[src/rtl/mul_seq_ctrl.sv]
// Iterative shift-add sequencer for the ALU `mul` op: stalls the CPU while it runs
// and presents the low WIDTH product bits. Optional macro: MUL_EARLY_EXIT_EN.
module mul_seq_ctrl #(
    parameter int unsigned WIDTH    = 32,
    parameter int unsigned CNT_W    = 6,
    parameter logic [3:0]  MUL_CODE = 4'b0101
) (
    input  logic             clk_i,
    input  logic             rst_i,
    input  logic             start_i,
    input  logic [3:0]       ALUCtrl_i,
    input  logic [WIDTH-1:0] src1_i,
    input  logic [WIDTH-1:0] src2_i,
    output logic             busy_o,
    output logic             stall_o,
    output logic             done_o,
    output logic [WIDTH-1:0] result_o
);

    localparam logic [1:0] S_IDLE = 2'd0;
    localparam logic [1:0] S_RUN  = 2'd1;
    localparam logic [1:0] S_DONE = 2'd2;

    logic [1:0]       state;
    logic [1:0]       state_nxt;
    logic [WIDTH-1:0] acc;
    logic [WIDTH-1:0] mcand;
    logic [WIDTH-1:0] mplier;
    logic [CNT_W-1:0] cnt;
    logic [WIDTH-1:0] acc_sum;
    logic             accept;
    logic             run_last;

    assign accept  = (state == S_IDLE) && start_i && (ALUCtrl_i == MUL_CODE);
    // Carry out of the add is intentionally dropped: only the low word is kept.
    assign acc_sum = mplier[0] ? (acc + mcand) : acc;

`ifdef MUL_EARLY_EXIT_EN
    assign run_last = (cnt == CNT_W'(WIDTH - 1)) || ((mplier >> 1) == '0);
`else
    assign run_last = (cnt == CNT_W'(WIDTH - 1));
`endif

    // State register; busy/done are registered decodes of the next state.
    always_ff @(posedge clk_i or negedge rst_i) begin
        if (!rst_i) begin
            state  <= S_IDLE;
            busy_o <= 1'b0;
            done_o <= 1'b0;
        end else begin
            state  <= state_nxt;
            busy_o <= (state_nxt == S_RUN);
            done_o <= (state_nxt == S_DONE);
        end
    end

    // Next-state and combinational stall.
    always_comb begin
        state_nxt = state;
        stall_o   = 1'b0;
        case (state)
            S_IDLE: begin
                if (accept) begin
                    stall_o   = 1'b1;
                    state_nxt = S_RUN;
                end
            end
            S_RUN: begin
                stall_o = 1'b1;
                if (run_last) begin
                    state_nxt = S_DONE;
                end
            end
            S_DONE: begin
                state_nxt = S_IDLE;
            end
            default: begin
                state_nxt = S_IDLE;
            end
        endcase
    end

    // Shift-add datapath; operands are captured only at accept.
    always_ff @(posedge clk_i or negedge rst_i) begin
        if (!rst_i) begin
            acc      <= '0;
            mcand    <= '0;
            mplier   <= '0;
            cnt      <= '0;
            result_o <= '0;
        end else if (accept) begin
            acc    <= '0;
            mcand  <= src1_i;
            mplier <= src2_i;
            cnt    <= '0;
        end else if (state == S_RUN) begin
            acc    <= acc_sum;
            mcand  <= mcand << 1;
            mplier <= mplier >> 1;
            cnt    <= cnt + CNT_W'(1);
            if (run_last) begin
                result_o <= acc_sum;
            end
        end
    end

endmodule

[config.mk]
export PLATFORM = ihp-sg13g2
export DESIGN_NAME = mul_seq_ctrl
export DESIGN_NICKNAME = d
export VERILOG_FILES = /design/src/rtl/mul_seq_ctrl.sv
export SDC_FILE = /design/constraint.sdc
export NUM_CORES = 1
export LEC_CHECK = 0
export ABC_CLOCK_PERIOD_IN_PS = 2300
export BUFFER_PORTS_ARGS = -buffer_cell sg13g2_buf_2
export CAP_MARGIN = 10
export CELL_PAD_IN_SITES_DETAIL_PLACEMENT = 1
export CELL_PAD_IN_SITES_GLOBAL_PLACEMENT = 1
export CORE_MARGIN = 25
export CORE_UTILIZATION = 47
export CTS_BUF_LIST = sg13g2_buf_8
export DETAILED_ROUTE_END_ITERATION = 7
export PLACE_DENSITY = 0.85
export SETUP_SLACK_MARGIN = 0.3
export SLEW_MARGIN = 20
export SYNTH_ARGS = -nofsm -noshare
export SYNTH_HDL_FRONTEND = slang
export SYNTH_SLANG_ARGS = --single-unit
[constraint.sdc]
create_clock -name clk_i -period 2.3 [get_ports clk_i]
set_clock_uncertainty 0.1 [all_clocks]
set_input_delay 0.46 -clock clk_i [delete_from_list [all_inputs] [get_ports clk_i]]
set_output_delay 0.46 -clock clk_i [all_outputs]
set_load 0.02 [all_outputs]
# Word level (Yosys, flattened, before mapping)
# Index checks and enable logic that the tools add are counted.
[word_totals]
output_inout_bits = 35
register_bits = 138
word_cells = 35
in_bits = 71
[classes]
n_eq_ne = 5
n_reduce_logical = 5
n_addsub = 2
n_mux = 14
bitwise_logic = 1
[ops]
columns = ["operator", "count"]
rows = [
  ["$mux 32", 7],
  ["$add 32x32->32", 1],
  ["$mux 6", 2],
  ["$add 6x1->6 const B", 1],
  ["$eq 6x5->1 const B", 1],
  ["$eq 2x1->1 const B", 2],
  ["$eq 4x3->1 const B", 1],
  ["$mux 2", 2],
  ["$pmux 2 s2", 1],
  ["$reduce_and 3->1", 1],
  ["$eq 2x2->1 const B", 1],
  ["$logic_and 1x1->1", 2],
  ["$logic_not 2->1", 1],
  ["$pmux 1 s2", 1],
  ["$reduce_bool 2->1", 1],
  ["$mux 1", 1],
  ["$not 1->1", 1],
]

# Logic depth before layout (Yosys ltp)
# Gate-level depths: netlist of run 1.
[logic_depth]
depth_word = 6
mapped_depth = 13
mapped_depth_nobuf = 11

# Worst setup path before layout of run 1
# No wires, ideal clock.
[synth_timing]
kind = "register to register"
start = "register mcand[0]"
end = "register acc[24]"
path_stages_with_launch = 14
required_ns = 2.081
slack_ns = 0.247
t_arrival_ns = 1.834
n_path_buf = 2
synth_period_minus_slack_ns = 2.053
setup_ns = 0.119
cell_sequence = "dfrbpq_1 > buf_8 > a21o_1 > a221oi_1 > buf_4 > nor3_2 > o21ai_1 > a221oi_1 > nor4_1 > nor3_1 > o21ai_1 > mux2_2 > a21o_1 > a21o_1"
[synth_via]
elab_chain_len = 4
[synth_rtl]
columns = ["element", "line_no", "rtl"]
rows = [
  ["start: declaration", "27", "logic [WIDTH-1:0] mcand;"],
  ["start signal: assignment", "93", "mcand <= src1_i;"],
  ["start signal: assignment", "98", "mcand <= mcand << 1;"],
  ["$add 32x32->32", "36", "assign acc_sum = mplier[0] ? (acc + mcand) : acc;"],
  ["$mux 32", "36", ""],
  ["$mux 32", "96", "end else if (state == S_RUN) begin"],
  ["$mux 32", "91", "end else if (accept) begin"],
  ["end signal: assignment", "97", "acc <= acc_sum;"],
  ["end: declaration", "26", "logic [WIDTH-1:0] acc;"],
]
# Every way passes these cells. The select of a mux whose other input is x is not followed.
# A chain may end at the register's enable or synchronous reset.

# Worst setup path after layout of run 1
[layout_timing]
start = "register acc[6]"
end = "register acc[24]"
[layout_via]
elab_chain_len = 4
[layout_rtl]
columns = ["element", "line_no"]
rows = [
  ["$add 32x32->32", "36"],
  ["$mux 32", "36"],
  ["$mux 32", "96"],
  ["$mux 32", "91"],
]
# Every way passes these cells. The select of a mux whose other input is x is not followed.

==> run metrics, run 1 <==
outcome=finished, violations left; failing checks=max-fanout violations; Yosys cell types=32; Core ar.=30550 um^2; io pins=106; Synth Flop Type=dfrbpq_1; Mapped Cells=988; max cap viols=0; most frequent cells in the layout=buf_1 (156), buf_2 (125), o21ai_1 (124); Worst Tran Pin Value=332.1 ps; maximum vdd drop=13950 uV; DRT Pass-1 Iters=4; setup violators final=0; critical path launch point type=flop; antenna violations before repair=0; Synthesized Nets=~1100; peak per-stage delay on the critical path=240 ps; Die Ht=226.5 um; Via density=6.506; total gr overflow=0; RSZ-0062 raised after global routing=true; H-tree depth=5; worst hold margin=about 200 ps; Syn Std Cell Area=14650 um^2; Setup crit start=acc[6]; power per cell area=581.0 nW/um^2; slowest CP cell=o21ai_1; critical-path cell list=or2_1 > nand3_1 > nand4_1 > o21ai_1 > a221oi_1 > buf_2 > nor4_2 > buf_2 > nor3_2 > o21ai_1 > mux2_2 > a21o_1 > a21o_1; Hold Crit Class=reg -> reg; Area Overhead vs Synth=21.05%; DIE AREA=51320 um^2; largest net degree at the start of global routing=17; routability-driven placement congestion ratio=0.5237; R2R Path End=acc[24]; PortBufs=105; final setup margin=55.71 ps; worst hold path depth=2; CTS Hold Bufs=0; post-layout min period=2244 ps; WHS Endpoint=mplier[9]; syn_area_per_cell=14.83 um^2; max-fanout violation count=1; vias post-DR=8028; Initial Utilization=47.95%; fin crit share=97.58%; Worst R2R Setup Slack=around 56 ps; DP Worst Slack=41.39 ps; Num CTS Buffers=49; launch point of the worst reg-to-reg path=acc[6]; layout cell share with drive strength beyond 1=between 20% and 30%; Lkg Pwr=772.4 nW; #FFs+latches synth=136; Setup CP Type=reg -> reg; Iter 0 DRT Violations=489; HPWL Detailed=about 27000 um; TAP cells=0; DRT Wirelength=38510 um; Antenna Cells=0; Fill cells=between 2000 and 2500; Req. time, crit path=2400 ps; vias in the first global route=8186; Hold Startpoint=mplier[9]; Final Hold Vio Count=0; max-slew violations=0; first-pass GRT wire length=56720 um; Die X=roughly 230 um; CTS Sinks=approximately 140; Final ANT Viol Nets=0; yosys warns=1; Total GRT Usage=9.476%; Root Driver=buf_8; Slew HR=86.76%; Max Freq=approximately 450 MHz; Crit. End Element=flop; worst-skew pair later-pin latency=320 ps; # nets final=between 1000 and 1500; Worst EP arrival=2340 ps; setup tns final=0 ps; CTS tree=done; Reg clk slew, reported paths=30 ps; Max clock buf depth=3; Critical Path Fanout Max=4; detailed-route wire length per cell=about 31 um; post-synthesis sequential area ratio=between 40% and 50%; R2R cell count=13; DR DRC count=0; row count=46; commonest non-fill, non-tap cell in the layout=buf_1
-- area by class of cell --
type | instances | area, um^2 | share of cell area (%)
inverters | 68 | 372.0 | 2.098
flip-flops and latches | 136 | 6688 | 37.72
multi-input cells | 686 | 7073 | 39.89
clock buffers | 49 | 1156 | 6.519
clock inverters | 8 | 43.55 | 0.2456
repair buffers | 287 | 2399 | 13.53
-- how the worst max path moves through the flow --
stage / end / slack [ps] / cells after the start
floorplan: acc[24] / 310 / 13
global placement: acc[24] / 140 / 11
detailed placement: result_o[18] / 40 / 12
CTS: result_o[23] / 210 / 12
global route: result_o[22] / -110 / 14
finish: acc[24] / 60 / 13
-- where the power goes --
part,internal [mW],switching [mW],total [mW]
registers,4.43,0.494,4.92
logic,1.11,1.88,2.99
clock network,1.57,0.819,2.39
total,7.11,3.19,10.3
-- cells in the mapped netlist, drive strengths merged (18+ instances only) --
cell,n,area (um^2)
a22oi,56,607.5
a21oi,70,640.5
nand4,18,196.0
dfrbpq,136,6662
o21ai,124,1125
nand3,25,226.8
and2,19,172.4
nand2,82,595.1
a21o,32,406.4
buf,98,836.4
xor2,24,348.4
nor3,30,286.7
xnor2,43,624.2
inv,68,370.1
nor2,91,660.4
-- per-stage QoR --
step / util [%] / instance area (um^2) / cells / power, mW
after floorplan: - / 14670 / 988 / 6.692
after global placement: 51.33 / 15680 / 1117 / 7.502
after detailed placement: 51.33 / 15680 / 1117 / 7.639
after CTS: 56.62 / 17300 / 1203 / 10.17
after global routing: 58.04 / 17730 / 1234 / 10.80
final: 58.04 / 17730 / 1234 / 10.30
-- flip-flops by register name, indices dropped and copies added, names as in the netlist --
| register | cells |
|---|---|
| busy_o | 1 |
| result_o | 32 |
| acc | 32 |
| mcand | 32 |
| cnt | 6 |
| done_o | 1 |
| mplier | 32 |
-- logic make-up (layout without fill, tap and decap cells) --
logic type | Yosys count | count (layout) | synth area share (%)
AO/OA/AOI/OAI | 294 | 294 | 20.17
multiplexers | 7 | 7 | 0.8920
XOR/XNOR | 67 | 67 | 6.640
AND/OR/NAND/NOR | 318 | 318 | 18.57
flip-flops | 136 | 136 | 45.49
buffers and inverters | 166 | 412 | 8.239
-- repair_timing --
| item | in CTS | in global routing |
|---|---|---|
| endpoints found under the setup margin | 36 | 45 |
| gates cloned | 0 | 0 |
| pin swaps | 35 | 53 |
| setup buffers | 29 | 31 |
| gates resized for setup | 42 | 45 |
-- routing by layer --
layer	wire length, um	up-vias	share of wire, %	global-route usage (%)
Metal4	1054	4	2.7	0
Metal5	6	-	0.016	0
Metal3	16220	197	42	14.48
Metal1	-	3973	-	-
Metal2	21230	3854	55	24.51
-- critical path: cells and delay by family (launching register included) --
family	cells	cell delay, ps
and+or+nand+nor	5	640
AOI/OAI and AO/OA	5	710
muxes	1	220
buffers and inverters	2	260
DFF	1	190
Power figures use the tool's default switching activity.
==> run 2: changes to the inputs <==
- BUFFER_PORTS_ARGS: -buffer_cell sg13g2_buf_2 -> -buffer_cell sg13g2_buf_1
==> run metrics, run 2 (synthesis results as in run 1) <==
Die X=226.5 um (unchanged); H-tree depth=5 (unchanged); Max Freq=446.6 MHz (was 445.6 MHz); Buf/Inv on CP=3 (was 2); critical-path cell list=or2_1 > nand4_1 > buf_1 > nor3_2 > o21ai_1 > a221oi_1 > buf_2 > nor4_2 > buf_2 > nor4_2 > or3_1 > nand3_1 > nand3b_1 > o21ai_1 (was or2_1 > nand3_1 > nand4_1 > o21ai_1 > a221oi_1 > buf_2 > nor4_2 > buf_2 > nor3_2 > o21ai_1 > mux2_2 > a21o_1 > a21o_1); Area Overhead vs Synth=18.88% (was 21.05%); launch point of the worst reg-to-reg path=acc[6] (unchanged); outcome=finished, violations left (unchanged); Setup crit end=acc[22] (was acc[24]); routability-driven placement congestion ratio=0.5338 (was 0.5237); failing checks=max-fanout violations (unchanged); Lkg Pwr=780.8 nW (was 772.4 nW); max cap viols=0 (unchanged); vias post-DR=7947 (was 8028); Core ar.=30550 um^2 (unchanged); Max clock buf depth=3 (unchanged); DRT Pass-1 Iters=5 (was 4); Worst Tran Pin Value=275.4 ps (was 332.1 ps); most frequent cells in the layout=buf_1 (253), o21ai_1 (124), dfrbpq_1 (120) (was buf_1 (156), buf_2 (125), o21ai_1 (124)); antenna violations before repair=0 (unchanged); Worst EP arrival=2310 ps (was 2340 ps); RSZ-0062 raised after global routing=true (unchanged); DIE AREA=51320 um^2 (unchanged); layout cell share with drive strength beyond 1=11.87% (was 20.58%); post-layout min period=2239 ps (was 2244 ps); max-slew violations=0 (unchanged); Setup CP Type=reg -> reg (unchanged); R2R cell count=14 (was 13); io pins=106 (unchanged); setup tns final=0 ps (unchanged); DRT Wirelength=37180 um (was 38510 um); CTS Sinks=136 (unchanged); Total GRT Usage=9.351% (was 9.476%); HPWL Detailed=27070 um (was 27280 um); Reg clk slew, reported paths=30 ps (about the same); Hold Crit Class=reg -> reg (unchanged); # nets final=1295 (was 1299); Root Driver=buf_8 (unchanged); max-fanout violation count=1 (unchanged); Antenna Cells=0 (unchanged); number of cells on the critical path=14 (was 13); Final ANT Viol Nets=0 (unchanged); Crit. End Element=flop (unchanged); Sequential Area=6692 um^2 (was 6688 um^2); worst-skew pair later-pin latency=310 ps (was 320 ps); detailed-route wire length per cell=30.22 um (was 31.21 um); TAP cells=0 (unchanged); Final Util=57.00% (was 58.04%); R2R Path End=acc[22] (was acc[24]); Fill cells=2130 (was 2086); Via density=6.461 (was 6.506); Setup crit start=acc[6] (unchanged); Worst R2R Setup Slack=60 ps (about the same); maximum vdd drop=11150 uV (was 13950 uV); Iter 0 DRT Violations=384 (was 489); CTS Hold Bufs=0 (unchanged); slowest CP cell=dfrbpq_2 (was o21ai_1); row count=46 (unchanged); Final Hold Vio Count=0 (unchanged); peak per-stage delay on the critical path=210 ps (was 240 ps); vias in the first global route=8245 (was 8186); Initial Utilization=47.95% (unchanged); Hold Startpoint=mplier[31] (was mplier[9]); total gr overflow=0 (unchanged); Crit path max-delay family=simple AND/OR/NAND/NOR gates (was compound AO/OA/AOI/OAI gates); Slew HR=89.02% (was 86.76%); DR DRC count=0 (unchanged); setup violators final=0 (unchanged); power per cell area=584.0 nW/um^2 (was 581.0 nW/um^2); CTS tree=done (unchanged); Die Ht=226.5 um (unchanged); first-pass GRT wire length=56690 um (was 56720 um); fin crit share=97.36% (was 97.58%); Critical Path Fanout Max=6 (was 4); PortBufs=105 (unchanged); commonest non-fill, non-tap cell in the layout=buf_1 (unchanged); largest net degree at the start of global routing=17 (unchanged); Req. time, crit path=2370 ps (was 2400 ps); critical path launch point type=flop (unchanged); Num CTS Buffers=49 (unchanged); multi-input combinational cell area=7027 um^2 (was 7073 um^2)
==> run 2: changes by cell type in the layout (fill, tap and decap cells not counted), sizes merged <==
cell  before  now
buf      336  332
==> run 2: worst min-delay path, stage by stage, from the launching register on <==
cell	delay, ps
dfrbpq_1	170
nand3_1	40
o21ai_1	40
==> run 2: how the worst min path moves through the flow <==
| stage | endpoint | slack (ps) | cells after the start |
|---|---|---|---|
| finish | mplier[31] | 190 | 2 |
| global route | mplier[21] | 190 | 3 |
| CTS | mplier[21] | 180 | 3 |
| detailed placement | mplier[31] | 180 | 2 |
| global placement | mplier[31] | 180 | 2 |
| floorplan | mplier[31] | 170 | 2 |
==> run 2: per-layer routing <==
| metal | GRT usage, % | wire length, um | vias to the layer above | share of wire [%] |
|---|---|---|---|---|
| Metal1 | - | - | 3973 | - |
| Metal2 | 23.48 | 19960 | 3776 | 54 |
| Metal3 | 14.78 | 16100 | 198 | 43 |
| Metal4 | 0.06832 | 1113 | 0 | 3.0 |
| Metal5 | 0 | 0 | - | 0 |
==> run 2: power breakdown <==
part | total (mW) | internal, mW | switching, mW
Sequential | 4.92 | 4.43 | 0.486
Combinational | 2.87 | 1.04 | 1.84
Clock | 2.37 | 1.57 | 0.808
==> run 2: cell type report <==
cell class / instances / area share [%]
clock inverter: 8 / 0.2501
multi-input combinational: 686 / 40.36
inverter: 68 / 2.136
timing repair buffer: 283 / 12.19
clock buffer: 49 / 6.637
sequential: 136 / 38.43
==> run 2: per-stage QoR <==
| stage | instance area [um^2] | std cells | total power [mW] | setup slack (ps) | hold slack, ps |
|---|---|---|---|---|---|
| after floorplan | 14670 | 988 | 6.692 | 314.3 | 167.8 |
| after global placement | 15550 | 1122 | 7.468 | 136.2 | 184.9 |
| after detailed placement | 15550 | 1122 | 7.595 | 19.27 | 184.8 |
| after CTS | 17050 | 1201 | 10.04 | 173.4 | 181.3 |
| after global routing | 17410 | 1230 | 10.67 | -54.91 | 191.4 |
| final | 17410 | 1230 | 10.17 | 60.79 | 189.5 |
==> run 2: repair_timing <==
item | 4_1_cts | 5_1_grt
pin swaps | 29 | 50
setup buffers | 22 | 29
resized for setup | 29 | 44
setup endpoints to repair | 38 | 52
==> run 3: changes to the inputs <==
- BUFFER_PORTS_ARGS: -buffer_cell sg13g2_buf_1 -> default
- CORE_UTILIZATION: 47 -> 51
- DONT_BUFFER_PORTS: default -> 1
- PLACE_DENSITY: 0.85 -> 0.82
==> run metrics, run 3 (synthesis results as in run 1) <==
Total GRT Usage=9.276% (was 9.351%); DP Worst Slack=80.83 ps (was 19.27 ps); fin crit share=98.41% (was 97.36%); max-fanout violation count=1 (unchanged); TAP cells=0 (unchanged); Lkg Pwr=701.1 nW (was 780.8 nW); Final Util=58.97% (was 57.00%); Num CTS Buffers=49 (unchanged); vias post-DR=7345 (was 7947); worst hold margin=150.5 ps (was 189.5 ps); vias in the first global route=7611 (was 8245); Final ANT Viol Nets=0 (unchanged); H-tree depth=5 (unchanged); routability-driven placement congestion ratio=0.5401 (was 0.5338); max-slew violations=0 (unchanged); Req. time, crit path=2390 ps (was 2370 ps); Max clock buf depth=3 (unchanged); post-layout min period=2263 ps (was 2239 ps); Core ar.=28100 um^2 (was 30550 um^2); Antenna Cells=0 (unchanged); Root Driver=buf_8 (unchanged); most frequent cells in the layout=buf_1 (135), o21ai_1 (124), dfrbpq_1 (118) (was buf_1 (253), o21ai_1 (124), dfrbpq_1 (120)); DRT Wirelength=34300 um (was 37180 um); max cap viols=0 (unchanged); outcome=finished, violations left (unchanged); Final Hold Vio Count=0 (unchanged); CTS tree=done (unchanged); HPWL Detailed=24180 um (was 27070 um); power per cell area=601.5 nW/um^2 (was 584.0 nW/um^2); row count=44 (was 46); Reg clk slew, reported paths=30 ps (about the same); layout cell share with drive strength beyond 1=12.98% (was 11.87%); Via density=6.623 (was 6.461); Area Overhead vs Synth=13.14% (was 18.88%); DRT Pass-1 Iters=5 (unchanged); PortBufs=0 (was 105); RSZ-0062 raised after global routing=true (unchanged); failing checks=max-fanout violations (unchanged); Initial Utilization=52.12% (was 47.95%); largest net degree at the start of global routing=137 (was 17); Die X=219.5 um (was 226.5 um); DR DRC count=0 (unchanged); Slew HR=86.26% (was 89.02%); maximum vdd drop=7695 uV (was 11150 uV); setup violators final=0 (unchanged); total gr overflow=0 (unchanged); final setup margin=36.67 ps (was 60.79 ps); Critical Path Fanout Max=4 (was 6); Max Freq=441.8 MHz (was 446.6 MHz); Worst Tran Pin Value=344.6 ps (was 275.4 ps); io pins=106 (unchanged); CTS Sinks=136 (unchanged); critical path launch point type=flop (unchanged); commonest non-fill, non-tap cell in the layout=buf_1 (unchanged); Die Ht=219.5 um (was 226.5 um); Worst EP arrival=2360 ps (was 2310 ps); worst-skew pair later-pin latency=310 ps (about the same); Hold Crit Class=in -> reg (was reg -> reg); Setup CP Type=reg -> reg (unchanged); detailed-route wire length per cell=30.93 um (was 30.22 um); DIE AREA=48170 um^2 (was 51320 um^2); Iter 0 DRT Violations=354 (was 384); first-pass GRT wire length=52200 um (was 56690 um); Crit. End Element=flop (unchanged); # nets final=1174 (was 1295); antenna violations before repair=0 (unchanged)
-- run 3: final cells by class --
class,instances,area (um^2)
Clock buffer,49,1156
Multi-Input combinational cell,686,7014
Inverter,68,375.6
Clock inverter,8,43.55
Sequential cell,136,6695
Timing Repair Buffer,162,1288
Fill cell,1870,11530
-- run 3: layer usage --
layer / wire length (um) / global-route usage [%]
Metal5: 0 / 0
Metal2: 18190 / 22.44
Metal4: 490 / 0
Metal3: 15620 / 15.38
-- run 3: critical path, cell delays in order, from the launching register on --
cell      delay (ps)
dfrbpq_2         190
or2_1            160
buf_1            100
nand4_1           60
nand4_1          170
o21ai_1          200
a221oi_1         120
buf_2            130
nor4_2           180
buf_2            140
nor3_2            50
o21ai_1          110
mux2_2           220
a21o_1           130
a21o_1           110
-- run 3: repair_timing --
item | in CTS | in global routing
resized for setup | 38 | 43
pin swaps | 36 | 62
hold buffers | 0 | 0
setup endpoints to repair | 32 | 45
setup buffers | 24 | 32
-- run 3: final timing paths --
kind | start | endpoint | slack (ps) | cells past startpoint
worst max-delay path | mcand[6] | acc[24] | 40 | 14
worst min register to register | mplier[7] | mplier[7] | 200 | 2
worst max register to register | mcand[6] | acc[24] | 40 | 14
max in group asynchronous | rst_i | result_o[3] | 1820 | 0
worst min-delay path | src2_i[11] | mplier[11] | 150 | 2
min in group asynchronous | rst_i | result_o[23] | 160 | 0
-- run 3: where the power goes --
group | switching [mW] | internal [mW] | total (mW)
Combinational | 1.56 | 0.952 | 2.51
Sequential | 0.652 | 4.44 | 5.09
Clock | 0.801 | 1.57 | 2.37
-- run 3: per-stage QoR --
| stage | cells | setup TNS, ps | power, mW | cell area, um^2 |
|---|---|---|---|---|
| 2_1_floorplan | 988 | 0 | 6.692 | 14670 |
| 4_1_cts | 1077 | 0 | 9.870 | 16150 |
| 3_5_place_dp | 996 | 0 | 7.396 | 14620 |
| 3_3_place_gp | 996 | 0 | 7.301 | 14620 |
| 6_report | 1109 | 0 | 9.968 | 16570 |
| 5_1_grt | 1109 | -70.29 | 10.48 | 16570 |
